==> src/rtl/mem_bus_arbiter.sv <==
// Two-master arbiter for the shared instruction/data memory port: CPU (fixed priority) vs host/debug.
// Latency: host access completes 3 cycles after request when the CPU is idle; CPU path is combinational.
// Backpressure: host waits in PEND while the CPU strobes; optional ARB_HOLD_EN asserts cpu_hold after MAX_WAIT cycles.
module mem_bus_arbiter #(
  parameter int AW       = 5,
  parameter int DW       = 8,
  parameter int MAX_WAIT = 16
) (
  input  logic          clock,
  input  logic          rst_,
  input  logic          cpu_rd,
  input  logic          cpu_wr,
  input  logic [AW-1:0] cpu_addr,
  input  logic [DW-1:0] cpu_wdata,
  output logic [DW-1:0] cpu_rdata,
  input  logic          cpu_halt,
  output logic          cpu_hold,
  input  logic          host_req,
  input  logic          host_we,
  input  logic [AW-1:0] host_addr,
  input  logic [DW-1:0] host_wdata,
  output logic          host_busy,
  output logic          host_done,
  output logic [DW-1:0] host_rdata,
  output logic          mem_rd,
  output logic          mem_wr,
  output logic [AW-1:0] mem_addr,
  output logic [DW-1:0] mem_wdata,
  input  logic [DW-1:0] mem_rdata
);

  typedef enum logic [1:0] {IDLE, PEND, ACC, DONE} state_t;

  state_t        state_q, state_d;
  logic          we_q, we_d;
  logic [AW-1:0] addr_q, addr_d;
  logic [DW-1:0] wdata_q, wdata_d;
  logic [DW-1:0] rdata_q, rdata_d;
  logic          free;
  logic          host_own;

  // The port is free for the host whenever the CPU is not strobing or is halted.
  assign free     = (~cpu_rd & ~cpu_wr) | cpu_halt;
  assign host_own = (state_q == ACC) & free;

  // Next-state logic: latch the request once, wait for a free cycle, retry on collision.
  always_comb begin
    state_d = state_q;
    we_d    = we_q;
    addr_d  = addr_q;
    wdata_d = wdata_q;
    rdata_d = rdata_q;
    case (state_q)
      IDLE: begin
        if (host_req) begin
          we_d    = host_we;
          addr_d  = host_addr;
          wdata_d = host_wdata;
          state_d = PEND;
        end
      end
      PEND: begin
        if (free) state_d = ACC;
      end
      ACC: begin
        if (free) begin
          if (!we_q) rdata_d = mem_rdata;
          state_d = DONE;
        end else begin
          // CPU grabbed the port this cycle; host strobes were suppressed, try again.
          state_d = PEND;
        end
      end
      DONE: begin
        state_d = IDLE;
      end
      default: begin
        state_d = IDLE;
      end
    endcase
  end

  // Arbiter state and latched host request; reset aborts any in-flight access.
  always_ff @(posedge clock or negedge rst_) begin
    if (!rst_) begin
      state_q <= IDLE;
      we_q    <= 1'b0;
      addr_q  <= '0;
      wdata_q <= '0;
      rdata_q <= '0;
    end else begin
      state_q <= state_d;
      we_q    <= we_d;
      addr_q  <= addr_d;
      wdata_q <= wdata_d;
      rdata_q <= rdata_d;
    end
  end

`ifdef ARB_HOLD_EN
  localparam logic [7:0] HOLD_AT = 8'(MAX_WAIT - 1);

  logic [7:0] wait_cnt_q, wait_cnt_d;
  logic       cpu_hold_q, cpu_hold_d;

  // Starvation counter: counts blocked PEND cycles and requests a CPU freeze at the threshold.
  always_comb begin
    wait_cnt_d = wait_cnt_q;
    cpu_hold_d = cpu_hold_q;
    if ((state_q == PEND) && !free && (wait_cnt_q != 8'hFF)) wait_cnt_d = wait_cnt_q + 8'd1;
    if (state_q == DONE) wait_cnt_d = 8'd0;
    if ((state_q == PEND) && (wait_cnt_q == HOLD_AT)) cpu_hold_d = 1'b1;
    if (state_d == DONE) cpu_hold_d = 1'b0;
  end

  // Starvation counter and hold request registers.
  always_ff @(posedge clock or negedge rst_) begin
    if (!rst_) begin
      wait_cnt_q <= 8'd0;
      cpu_hold_q <= 1'b0;
    end else begin
      wait_cnt_q <= wait_cnt_d;
      cpu_hold_q <= cpu_hold_d;
    end
  end

  assign cpu_hold = cpu_hold_q;
`else
  // Without the hold feature the host simply waits for an idle or halted CPU.
  assign cpu_hold = 1'b0;
`endif

  // Memory port mux: CPU passes straight through unless the host owns this ACC cycle.
  always_comb begin
    mem_rd    = cpu_rd;
    mem_wr    = cpu_wr;
    mem_addr  = cpu_addr;
    mem_wdata = cpu_wdata;
    if (host_own) begin
      mem_rd    = ~we_q;
      mem_wr    = we_q;
      mem_addr  = addr_q;
      mem_wdata = wdata_q;
    end
  end

  assign cpu_rdata  = mem_rdata;
  assign host_busy  = (state_q == PEND) || (state_q == ACC);
  assign host_done  = (state_q == DONE);
  assign host_rdata = rdata_q;

endmodule

==> config.mk <==
export PLATFORM = asap7
export DESIGN_NAME = mem_bus_arbiter
export DESIGN_NICKNAME = d
export VERILOG_FILES = /design/src/rtl/mem_bus_arbiter.sv
export SDC_FILE = /design/constraint.sdc
export NUM_CORES = 1
export LEC_CHECK = 0
export ABC_AREA = 1
export BUFFER_PORTS_ARGS = -buffer_cell BUFx2_ASAP7_75t_R
export CORE_ASPECT_RATIO = 0.75
export CORE_MARGIN = 1.5
export CORE_UTILIZATION = 44
export CORNER = WC
export CTS_CLUSTER_DIAMETER = 50
export CTS_CLUSTER_SIZE = 16
export DETAILED_ROUTE_END_ITERATION = 7
export GPL_ROUTABILITY_DRIVEN = 0
export HOLD_SLACK_MARGIN = 2.0
export PLACE_DENSITY = 0.79
export SLEW_MARGIN = 0
export SYNTH_ARGS = -nofsm -noshare
export SYNTH_HDL_FRONTEND = slang
export SYNTH_SLANG_ARGS = --single-unit
==> constraint.sdc <==
# times in ps, capacitances in fF
create_clock -name clock -period 305 [get_ports clock]
set_clock_uncertainty 20 [all_clocks]
set_input_delay 15.25 -clock clock [delete_from_list [all_inputs] [get_ports clock]]
set_output_delay 15.25 -clock clock [all_outputs]
set_load 2 [all_outputs]
==> results of run 1 <==
## state kept, by name, indices dropped and copies added (netlist names)
signal / cells
addr_q: 5
state_q: 2
wdata_q: 8
we_q: 1
host_rdata: 8
## critical path, cell delays in order (launching register included)
cell	delay, ps
DFFASRHQNx1	116
INVx3	23
NOR2x2	24
NAND2x2	40
BUFx6f	43
NAND2x1	19
OAI21x1	13
BUFx3	33
## placed cells by master, fill, tap and decap left out, drive strengths merged
cell type,netlist,routed
AND2,3,3
AND4,13,13
AO21,15,15
BUF,18,162
DFFASRHQN,24,24
INV,37,37
NAND2,16,16
NOR2,3,3
OAI21,33,33
OR2,1,1
OR3,1,2
TIEHI,1,24
TIELO,1,1
## metrics by stage
step	power, W	hold WS (ps)	setup WS (ps)	setup TNS (ps)	std cells
finish	0.0004667	3.082	-116.7	-3114	376
floorplan	0.0003194	-33.00	-43.22	-764.7	189
CTS	0.0004506	2.643	-112.3	-2512	372
global route	0.0004839	5.367	-131.3	-3519	376
detailed placement	0.0003767	28.46	-27.31	-737.9	300
global placement	0.0003748	28.53	-23.95	-626.6	300
## layout make-up
class,count,area (sq um),share of cell area [%]
Clock buffer,4,0.3937,1.104
Sequential cell,24,9.098,25.52
Tap cell,42,1.225,3.436
Multi-Input combinational cell,86,9.404,26.38
Inverter,37,1.706,4.785
Timing Repair Buffer,158,12.73,35.71
Tie cell,25,1.094,3.067
## Yosys cell counts
cell type     n  area (sq um)
INVx3         2        0.1458
BUFx3         1       0.08748
NOR2x1        2        0.1750
OAI21x1      33         3.849
OR3x2         1        0.1021
BUFx6f        4        0.5832
OR2x2         1       0.08748
TIEHIx1       1       0.04374
AO21x2        8        0.8165
NAND2x2       3        0.4374
DFFASRHQNx1  24         9.098
TIELOx1       1       0.04374
INVx2         1       0.05832
NOR2x2        1        0.1458
AO21x1        7        0.6124
AND2x2        2        0.1750
AND2x4        1        0.1458
BUFx2        13        0.9477
AND4x1       13         1.327
INVx1        34         1.487
NAND2x1      13         1.137
## power groups by stage
stage	Combinational (W)	Clock, W	Sequential, W
2_1_floorplan	0.000176	0	0.000143
3_3_place_gp	0.000230	0	0.000145
3_5_place_dp	0.000232	0	0.000145
4_1_cts	0.000270	0.0000383	0.000143
5_1_grt	0.000299	0.0000404	0.000145
6_report	0.000285	0.0000386	0.000143
## worst max-delay path by stage
stage | to | cells after the start
2_1_floorplan | host_rdata[4]$_DFFE_PN0P_ | 6
3_3_place_gp | mem_addr[3] | 7
3_5_place_dp | mem_addr[2] | 7
4_1_cts | mem_wdata[2] | 7
5_1_grt | mem_addr[0] | 7
6_report | mem_addr[4] | 7
## routing by layer
layer  vias to the layer above  part of all wire (%)  GRT usage, %
M7                           -                     0             0
M6                           0                     0             0
M5                           2                   6.4         2.336
M4                          41                    12         3.384
M3                         150                    45         13.54
M2                        1072                    36         15.33
M1                         828                     -             -
## cell families after synthesis
family	after synthesis	share of synthesized area, %
flops	24	42.31
simple gates	37	17.36
compound gates	48	24.54
buf+inv	55	15.39
other cells	2	0.4068
## repair_timing
action	in CTS	in global routing
hold buffers	60	0
setup buffers	8	5
hold endpoints to repair	48	0
resized for setup	35	11
gates cloned	2	0
pin swaps	4	5
setup endpoints to repair	40	41
==> qor.csv, run 1 <==
stage;metric;value;unit
run_status;status;complete, but fails checks;
run_status;failing checks;negative setup slack;
cells_and_area;share of cells above drive strength 1;56.59;%
flow_run;Max Cap Viol;0;
critical_path;worst r2r src;state_q[0]$_DFFE_PN0P_;
floorplanning;die area;100.2;sq um
power_and_ir_drop;clock power share;8.3;%
cells_and_area;Layout fillers;234;
power_and_ir_drop;Switching Power;0.0001869;W
cts;CTS Root Cell;BUFx2;
yosys;Syn Std Cell Area;21.51;sq um
timing;slack of the critical path;-116.7;ps
cells_and_area;# diodes;0;
yosys;sequential area share after synthesis;42.31;%
global_route;GR Overflow Total;0;
timing;Slew Viols, Final;0;
floorplanning;initial cell density of the core;47.14;%
power_and_ir_drop;fraction of power consumed by sequential logic;30.6;%
route;Iteration-0 DRC Markers;9;
cts;CTS Buf Count;3;
critical_path;critical path required time;270;ps
yosys;Cells after Synth;166;
yosys;Ys Warns;1;
power_and_ir_drop;sw frac;40.05;%
critical_path;Worst Path Max Fanout;6;
cts;H-tree levels;1;
power_and_ir_drop;maximum vdd drop;6.520;mV
place;cell area after placement;28.77;sq um
floorplanning;number of core rows;21;
yosys;Avg Synthesized Cell Area;0.1296;sq um
critical_path;Worst Setup SP;state_q[0]$_DFFE_PN0P_;
route;M2 wire length;211;um
route;Vias;2093;
floorplanning;I/O Pins;75;
global_route;number of global-route vias before repair;1991;
critical_path;Worst EP arrival;386;ps
route;Routed Antenna Nets;0;
cells_and_area;final core utilization;78.14;%
timing;Final min period;421.7;ps
timing;Hold Fails Final Rpt;0;
floorplanning;Chip Height;9.054;um
global_route;largest net degree at the start of global routing;25;
cells_and_area;Design Area, Final;35.65;sq um
critical_path;Crit Path Category;reg -> out;
timing;Fmax achieved;2371;MHz
route;M3 routed WL;263;um
global_route;All-Layer GR Usage;7.057;%
cells_and_area;layout overhead on the synthesized area;65.76;%
cts;CTS Sinks;24;
floorplanning;core area;45.62;sq um
timing;Worst Tran Pin Value;163.4;ps
global_route;first-pass GRT wire length;913;um
floorplanning;width of the die;11.07;um
yosys;flops & latches, synth;24;
timing;max_slew headroom;48.95;%
yosys;post-synth cell types;21;
cts;Max clock buf depth;2;
critical_path;reg2reg end;host_rdata[4]$_DFFE_PN0P_;
power_and_ir_drop;power per cell area;13090;nW/um^2
route;DRC;0;
timing;Final period util;138.3;%
timing;final setup violation count;41;
route;wire per inst;1.548;um
power_and_ir_drop;Int Pwr;0.0002794;W
route;vias per inst;5.566;
route;Pre-antenna DRT Iters;3;
power_and_ir_drop;Leak;380.7;nW
cts;clock latency on the worst-skew pair;72;ps
route;M4 wire len;70;um
cts;CTS tree;built;
hold_path;Hold Path Class;in -> async;
place;post-detail-place hpwl;399;um
critical_path;r2r setup slk;-84;ps
place;input/output buffers;73;
timing;RSZ-0062 raised after global routing;true;
critical_path;FF-to-FF path depth;9;
cells_and_area;final net count;376;
power_and_ir_drop;combinational share of power;61.1;%
critical_path;endpoint type of the worst setup path;primary output;
route;total routed wirelength;582;um
cts;CTS clk-pin slew, worst paths;62;ps
critical_path;critical path launch point type;flop;
No activity file was read; power rests on OpenSTA's default activity.
==> run 2: changes to the inputs <==
Settings changed: PLACE_DENSITY 0.79 to 0.78.
==> qor.csv, run 2 (synthesized netlist as in run 1, its figures left out) <==
stage;metric;value;unit
run_status;status;complete, but fails checks;
run_status;failing checks;negative setup slack;
floorplanning;I/O Pins;75;
critical_path;CP Cell Sequence;INVx3 -> NOR2x2 -> NAND2x2 -> BUFx6f -> NAND2x1 -> OAI21x1 -> BUFx3;
cts;H-tree levels;1;
cells_and_area;Post-Layout Cell Count;371;
timing;Fmax achieved;2353;MHz
power_and_ir_drop;Total Power;0.0004413;W
global_route;first-pass GRT wire length;913;um
global_route;GR Layer Usage M2;15.17;%
critical_path;Crit Path Category;reg -> out;
route;Iteration-0 DRC Markers;58;
critical_path;critical path required time;270;ps
place;pre-CTS setup slack;-28.95;ps
timing;max_slew headroom;47.96;%
global_route;All-Layer GR Usage;7.069;%
route;Pre-antenna DRT Iters;2;
critical_path;Worst Path Max Fanout;6;
timing;slack of the critical path;-119.9;ps
global_route;GR Layer Usage M3;13.51;%
critical_path;Worst path max stage delay;117;ps
route;Routed Antenna Nets;0;
floorplanning;core area;45.62;sq um
floorplanning;die area;100.2;sq um
place;post-detail-place hpwl;414.6;um
floorplanning;width of the die;11.07;um
global_route;M4 GRT Util;3.543;%
timing;Final period util;139.3;%
floorplanning;initial cell density of the core;47.14;%
critical_path;Worst EP arrival;390;ps
global_route;GR Overflow Total;0;
global_route;number of global-route vias before repair;2022;
power_and_ir_drop;power per cell area;12630;nW/um^2
global_route;largest net degree at the start of global routing;25;
cts;clock latency on the worst-skew pair;72;ps
timing;Final min period;424.9;ps
route;DRC;0;
hold_path;Hold Path Class;in -> reg;
timing;Worst Tran Pin Value;166.5;ps
cts;CTS Sinks;24;
floorplanning;Chip Height;9.054;um
timing;final setup violation count;41;
cells_and_area;final net count;372;
cells_and_area;most common cell after layout, fill and taps aside;BUFx2;
route;Vias;2091;
cells_and_area;share of cells above drive strength 1;56.23;%
power_and_ir_drop;Leak;360.3;nW
critical_path;endpoint type of the worst setup path;primary output;
timing;Slew Viols, Final;0;
route;vias per inst;5.636;
cells_and_area;commonest cells after routing, fill and taps aside;133 x BUFx2, 34 x INVx1, 33 x OAI21x1, 24 x DFFASRHQNx1, 24 x TIEHIx1;
critical_path;critical path's slowest cell;DFFASRHQNx1;
cts;CTS Buf Count;3;
cts;CTS Root Cell;BUFx2;
global_route;grt peak-use layer;M2;
floorplanning;number of core rows;21;
timing;worst hold margin;3.869;ps
cts;CTS tree;built;
route;wire per inst;1.555;um
timing;RSZ-0062 raised after global routing;true;
power_and_ir_drop;maximum vdd drop;4.837;mV
flow_run;Max Cap Viol;0;
place;placed insts;301;
timing;setup_tns;-3132;ps
cells_and_area;layout overhead on the synthesized area;62.50;%
cts;CTS clk-pin slew, worst paths;61;ps
route;total routed wirelength;577;um
place;input/output buffers;73;
cells_and_area;Layout fillers;247;
cells_and_area;# diodes;0;
cts;Max clock buf depth;2;
timing;Hold Fails Final Rpt;0;
critical_path;critical path launch point type;flop;
run 2: changes by cell type in the layout (fill, tap and decap cells not counted):
cell,before,now
BUFx2,130,133
INVx2,2,1
INVx1,33,34
NAND2x2,8,10
BUFx8,1,0
NAND2x1,8,6
BUFx6f,13,6
BUFx3,18,17
BUFx12f,0,1
run 2: area by class of cell:
cell class                      count  area [sq um]  area share, %
Timing Repair Buffer              154         12.10          34.63
Sequential cell                    24         9.098          26.03
Tap cell                           42         1.225          3.504
Clock buffer                        3        0.2187         0.6258
Tie cell                           25         1.094          3.129
Multi-Input combinational cell     86         9.521          27.24
Inverter                           37         1.691          4.839
run 2: through the flow:
stage,utilization [%],cell area (sq um)
finish,76.61,34.95
global route,76.61,34.95
CTS,75.65,34.51
detailed placement,63.18,28.82
global placement,63.18,28.82
floorplan,-,22.51
run 2: final timing paths:
path | slack [ps] | start | end | cells past startpoint
worst min-delay path | 4 | cpu_halt | state_q[0]$_DFFE_PN0P_ | 6
min in group asynchronous | 6 | rst_ | host_rdata[0]$_DFFE_PN0P_ | 4
max in group asynchronous | 209 | rst_ | host_rdata[4]$_DFFE_PN0P_ | 4
worst max-delay path | -120 | state_q[0]$_DFFE_PN0P_ | mem_addr[1] | 7
worst max register to register | -69 | state_q[0]$_DFFE_PN0P_ | host_rdata[5]$_DFFE_PN0P_ | 8
worst min register to register | 73 | host_rdata[7]$_DFFE_PN0P_ | host_rdata[7]$_DFFE_PN0P_ | 3
run 2: report_power, final:
group	leakage (nW)	switching, W	internal [W]
combinational	303	0.000139	0.000130
sequential	54.5	0.0000230	0.000120
clock	2.83	0.0000205	0.00000800
run 2: layer usage:
metal | vias to the layer above | part of all wire, % | routed length, um
M7 | - | 0 | 0
M6 | 0 | 0 | 0
M5 | 0 | 6.2 | 36
M4 | 41 | 13 | 77
M3 | 142 | 45 | 259
M2 | 1089 | 35 | 204
M1 | 819 | - | -
run 2: worst max-delay path, delay by kind of cell, from the launching register on:
family | cells | cell delay (ps)
DFF | 1 | 117
and+or+nand+nor | 3 | 83
AOI/OAI and AO/OA | 1 | 13
buffers and inverters | 3 | 101
run 2: timing repair:
action,4_1_cts,5_1_grt
gates cloned,2,0
setup buffers,2,4
endpoints found under the hold margin,48,0
endpoints found under the setup margin,41,41
resized for setup,27,7
pin swaps,4,4
hold buffers,60,0
==> run 3: changes to the inputs <==
Settings changed: CORE_ASPECT_RATIO 0.75 to default.
==> qor.csv, run 3 (synthesized netlist as in run 1, its figures left out) <==
stage;metric;value;unit
timing;Slew Viols, Final;0;
floorplanning;number of core rows;25;
floorplanning;core area;47.02;sq um
hold_path;Hold Path Class;in -> reg;
cells_and_area;final core utilization;78.54;%
critical_path;Worst path max stage delay;115;ps
timing;slack of the critical path;-109.6;ps
power_and_ir_drop;fraction of power consumed by sequential logic;29.5;%
power_and_ir_drop;Switching Power;0.0001941;W
critical_path;Crit path max-delay family;flip-flops;
cells_and_area;Layout fillers;210;
cells_and_area;commonest cells after routing, fill and taps aside;128 x BUFx2, 33 x INVx1, 33 x OAI21x1, 24 x DFFASRHQNx1, 24 x TIEHIx1;
run_status;status;complete, but fails checks;
critical_path;Crit Path Category;reg -> out;
floorplanning;width of the die;9.991;um
place;placed insts;306;
route;vias per inst;5.510;
power_and_ir_drop;sw frac;40.14;%
route;Routed Antenna Nets;0;
cells_and_area;layout overhead on the synthesized area;71.72;%
power_and_ir_drop;Total Power;0.0004836;W
cells_and_area;area occupied by multi-input gates;9.987;sq um
timing;Fmax achieved;2412;MHz
cts;CTS Sinks;24;
cts;Max clock buf depth;2;
hold_path;Hold EP;state_q[0]$_DFFE_PN0P_;
cells_and_area;# diodes;0;
cells_and_area;final net count;379;
flow_run;Max Cap Viol;0;
global_route;All-Layer GR Usage;7.301;%
cts;CTS Root Cell;BUFx2;
cells_and_area;share of cells above drive strength 1;59.52;%
place;post-detail-place hpwl;395;um
power_and_ir_drop;maximum vdd drop;3.879;mV
timing;Final min period;414.6;ps
power_and_ir_drop;Int Pwr;0.0002891;W
hold_path;worst hold start;host_req;
global_route;number of global-route vias before repair;2114;
route;M2 wire length;193;um
cts;clock latency on the worst-skew pair;71;ps
timing;Final period util;135.9;%
floorplanning;initial cell density of the core;45.74;%
cts;CTS Buf Count;3;
cts;H-tree levels;1;
critical_path;CP Cell Sequence;INVx3 -> NOR2x2 -> NAND2x2 -> BUFx12f -> NAND2x2 -> OAI21x1 -> BUFx3;
critical_path;FF-to-FF path depth;9;
hold_path;hold depth;5;
route;M4 wire len;73;um
global_route;largest net degree at the start of global routing;25;
run_status;failing checks;negative setup slack;
critical_path;r2r setup slk;-99;ps
cells_and_area;Register Area;9.098;sq um
power_and_ir_drop;combinational share of power;64.7;%
floorplanning;Chip Height;9.991;um
timing;RSZ-0062 raised after global routing;true;
critical_path;endpoint type of the worst setup path;primary output;
route;DRC;0;
timing;final setup violation count;41;
place;input/output buffers;73;
timing;max_slew headroom;50.48;%
critical_path;critical path's slowest cell;DFFASRHQNx1;
critical_path;critical path required time;270;ps
critical_path;CP Buf/Inv Count;3;
critical_path;most used cell, CP;NAND2x2;
critical_path;Worst Path Max Fanout;7;
critical_path;Worst EP arrival;379;ps
cells_and_area;most common cell after layout, fill and taps aside;BUFx2;
floorplanning;die area;99.82;sq um
floorplanning;I/O Pins;75;
critical_path;worst r2r src;state_q[0]$_DFFE_PN0P_;
route;Iteration-0 DRC Markers;34;
timing;Worst Tran Pin Value;158.5;ps
route;total routed wirelength;601;um
route;Pre-antenna DRT Iters;2;
cells_and_area;Post-Layout Cell Count;386;
timing;worst hold margin;6.165;ps
power_and_ir_drop;power per cell area;13100;nW/um^2
cts;CTS tree;built;
route;wire per inst;1.557;um
route;M3 routed WL;288;um
place;pre-CTS setup slack;-31.00;ps
power_and_ir_drop;clock power share;5.8;%
power_and_ir_drop;Leak;405.3;nW
global_route;first-pass GRT wire length;949;um
global_route;GR Overflow Total;0;
route;Vias;2127;
critical_path;reg2reg end;host_rdata[6]$_DFFE_PN0P_;
critical_path;critical path launch point type;flop;
timing;Hold Fails Final Rpt;0;
cts;CTS clk-pin slew, worst paths;58;ps
==> run 3: cell types whose count changed in the layout (fill, tap and decap cells not counted), sizes merged <==
cell and change:
BUF +7
==> run 3: tightest hold or removal path, delay by kind of cell <==
kind / cells / cell delay [ps]
buffers and inverters: 3 / 70
AO/OA/AOI/OAI: 2 / 45
==> run 3: worst max-delay path by stage <==
stage                           start                        end  slack (ps)  cells after the start
2_1_floorplan  state_q[0]$_DFFE_PN0P_  host_rdata[4]$_DFFE_PN0P_         -43                      6
3_3_place_gp   state_q[0]$_DFFE_PN0P_               mem_wdata[2]         -25                      7
3_5_place_dp   state_q[0]$_DFFE_PN0P_               mem_wdata[2]         -31                      7
4_1_cts        state_q[0]$_DFFE_PN0P_               mem_wdata[4]        -112                      7
5_1_grt        state_q[0]$_DFFE_PN0P_               mem_wdata[1]        -125                      7
6_report       state_q[0]$_DFFE_PN0P_               mem_wdata[6]        -110                      7
==> run 3: cell type report <==
| type | instances | area share (%) |
|---|---|---|
| multi-input combinational | 86 | 27.04 |
| sequential | 24 | 24.63 |
| timing repair buffer | 161 | 36.20 |
| clock buffer | 3 | 0.5922 |
| tie | 25 | 2.961 |
| tap | 50 | 3.948 |
| inverter | 37 | 4.619 |
==> run 3: layer usage <==
metal / share of wire, % / up-vias / track usage (%)
M1: - / 833 / -
M2: 32 / 1077 / 15.26
M3: 48 / 170 / 14.53
M4: 12 / 47 / 2.082
M5: 7.5 / 0 / 3.593
M6: 0 / 0 / 0
M7: 0 / - / 0
==> run 3: through the flow <==
stage / cell area, sq um / setup TNS [ps]
final: 36.93 / -3596
after global routing: 36.93 / -4044
after CTS: 35.63 / -2686
after detailed placement: 28.85 / -774.4
after global placement: 28.85 / -677.2
after floorplan: 22.51 / -764.7
==> run 3: power by group through the flow <==
stage / Combinational (W) / Clock (W) / Sequential [W]
after floorplan: 0.000176 / 0 / 0.000143
after global placement: 0.000229 / 0 / 0.000145
after detailed placement: 0.000231 / 0 / 0.000145
after CTS: 0.000286 / 0.0000281 / 0.000142
after global routing: 0.000326 / 0.0000302 / 0.000144
final: 0.000313 / 0.0000283 / 0.000143
==> run 3: repair_timing <==
action	4_1_cts	5_1_grt
setup buffers	9	10
gates resized for setup	45	28
hold buffers	60	0
hold endpoints to repair	48	0
endpoints found under the setup margin	41	41
gates cloned	3	0
pin swaps	6	17
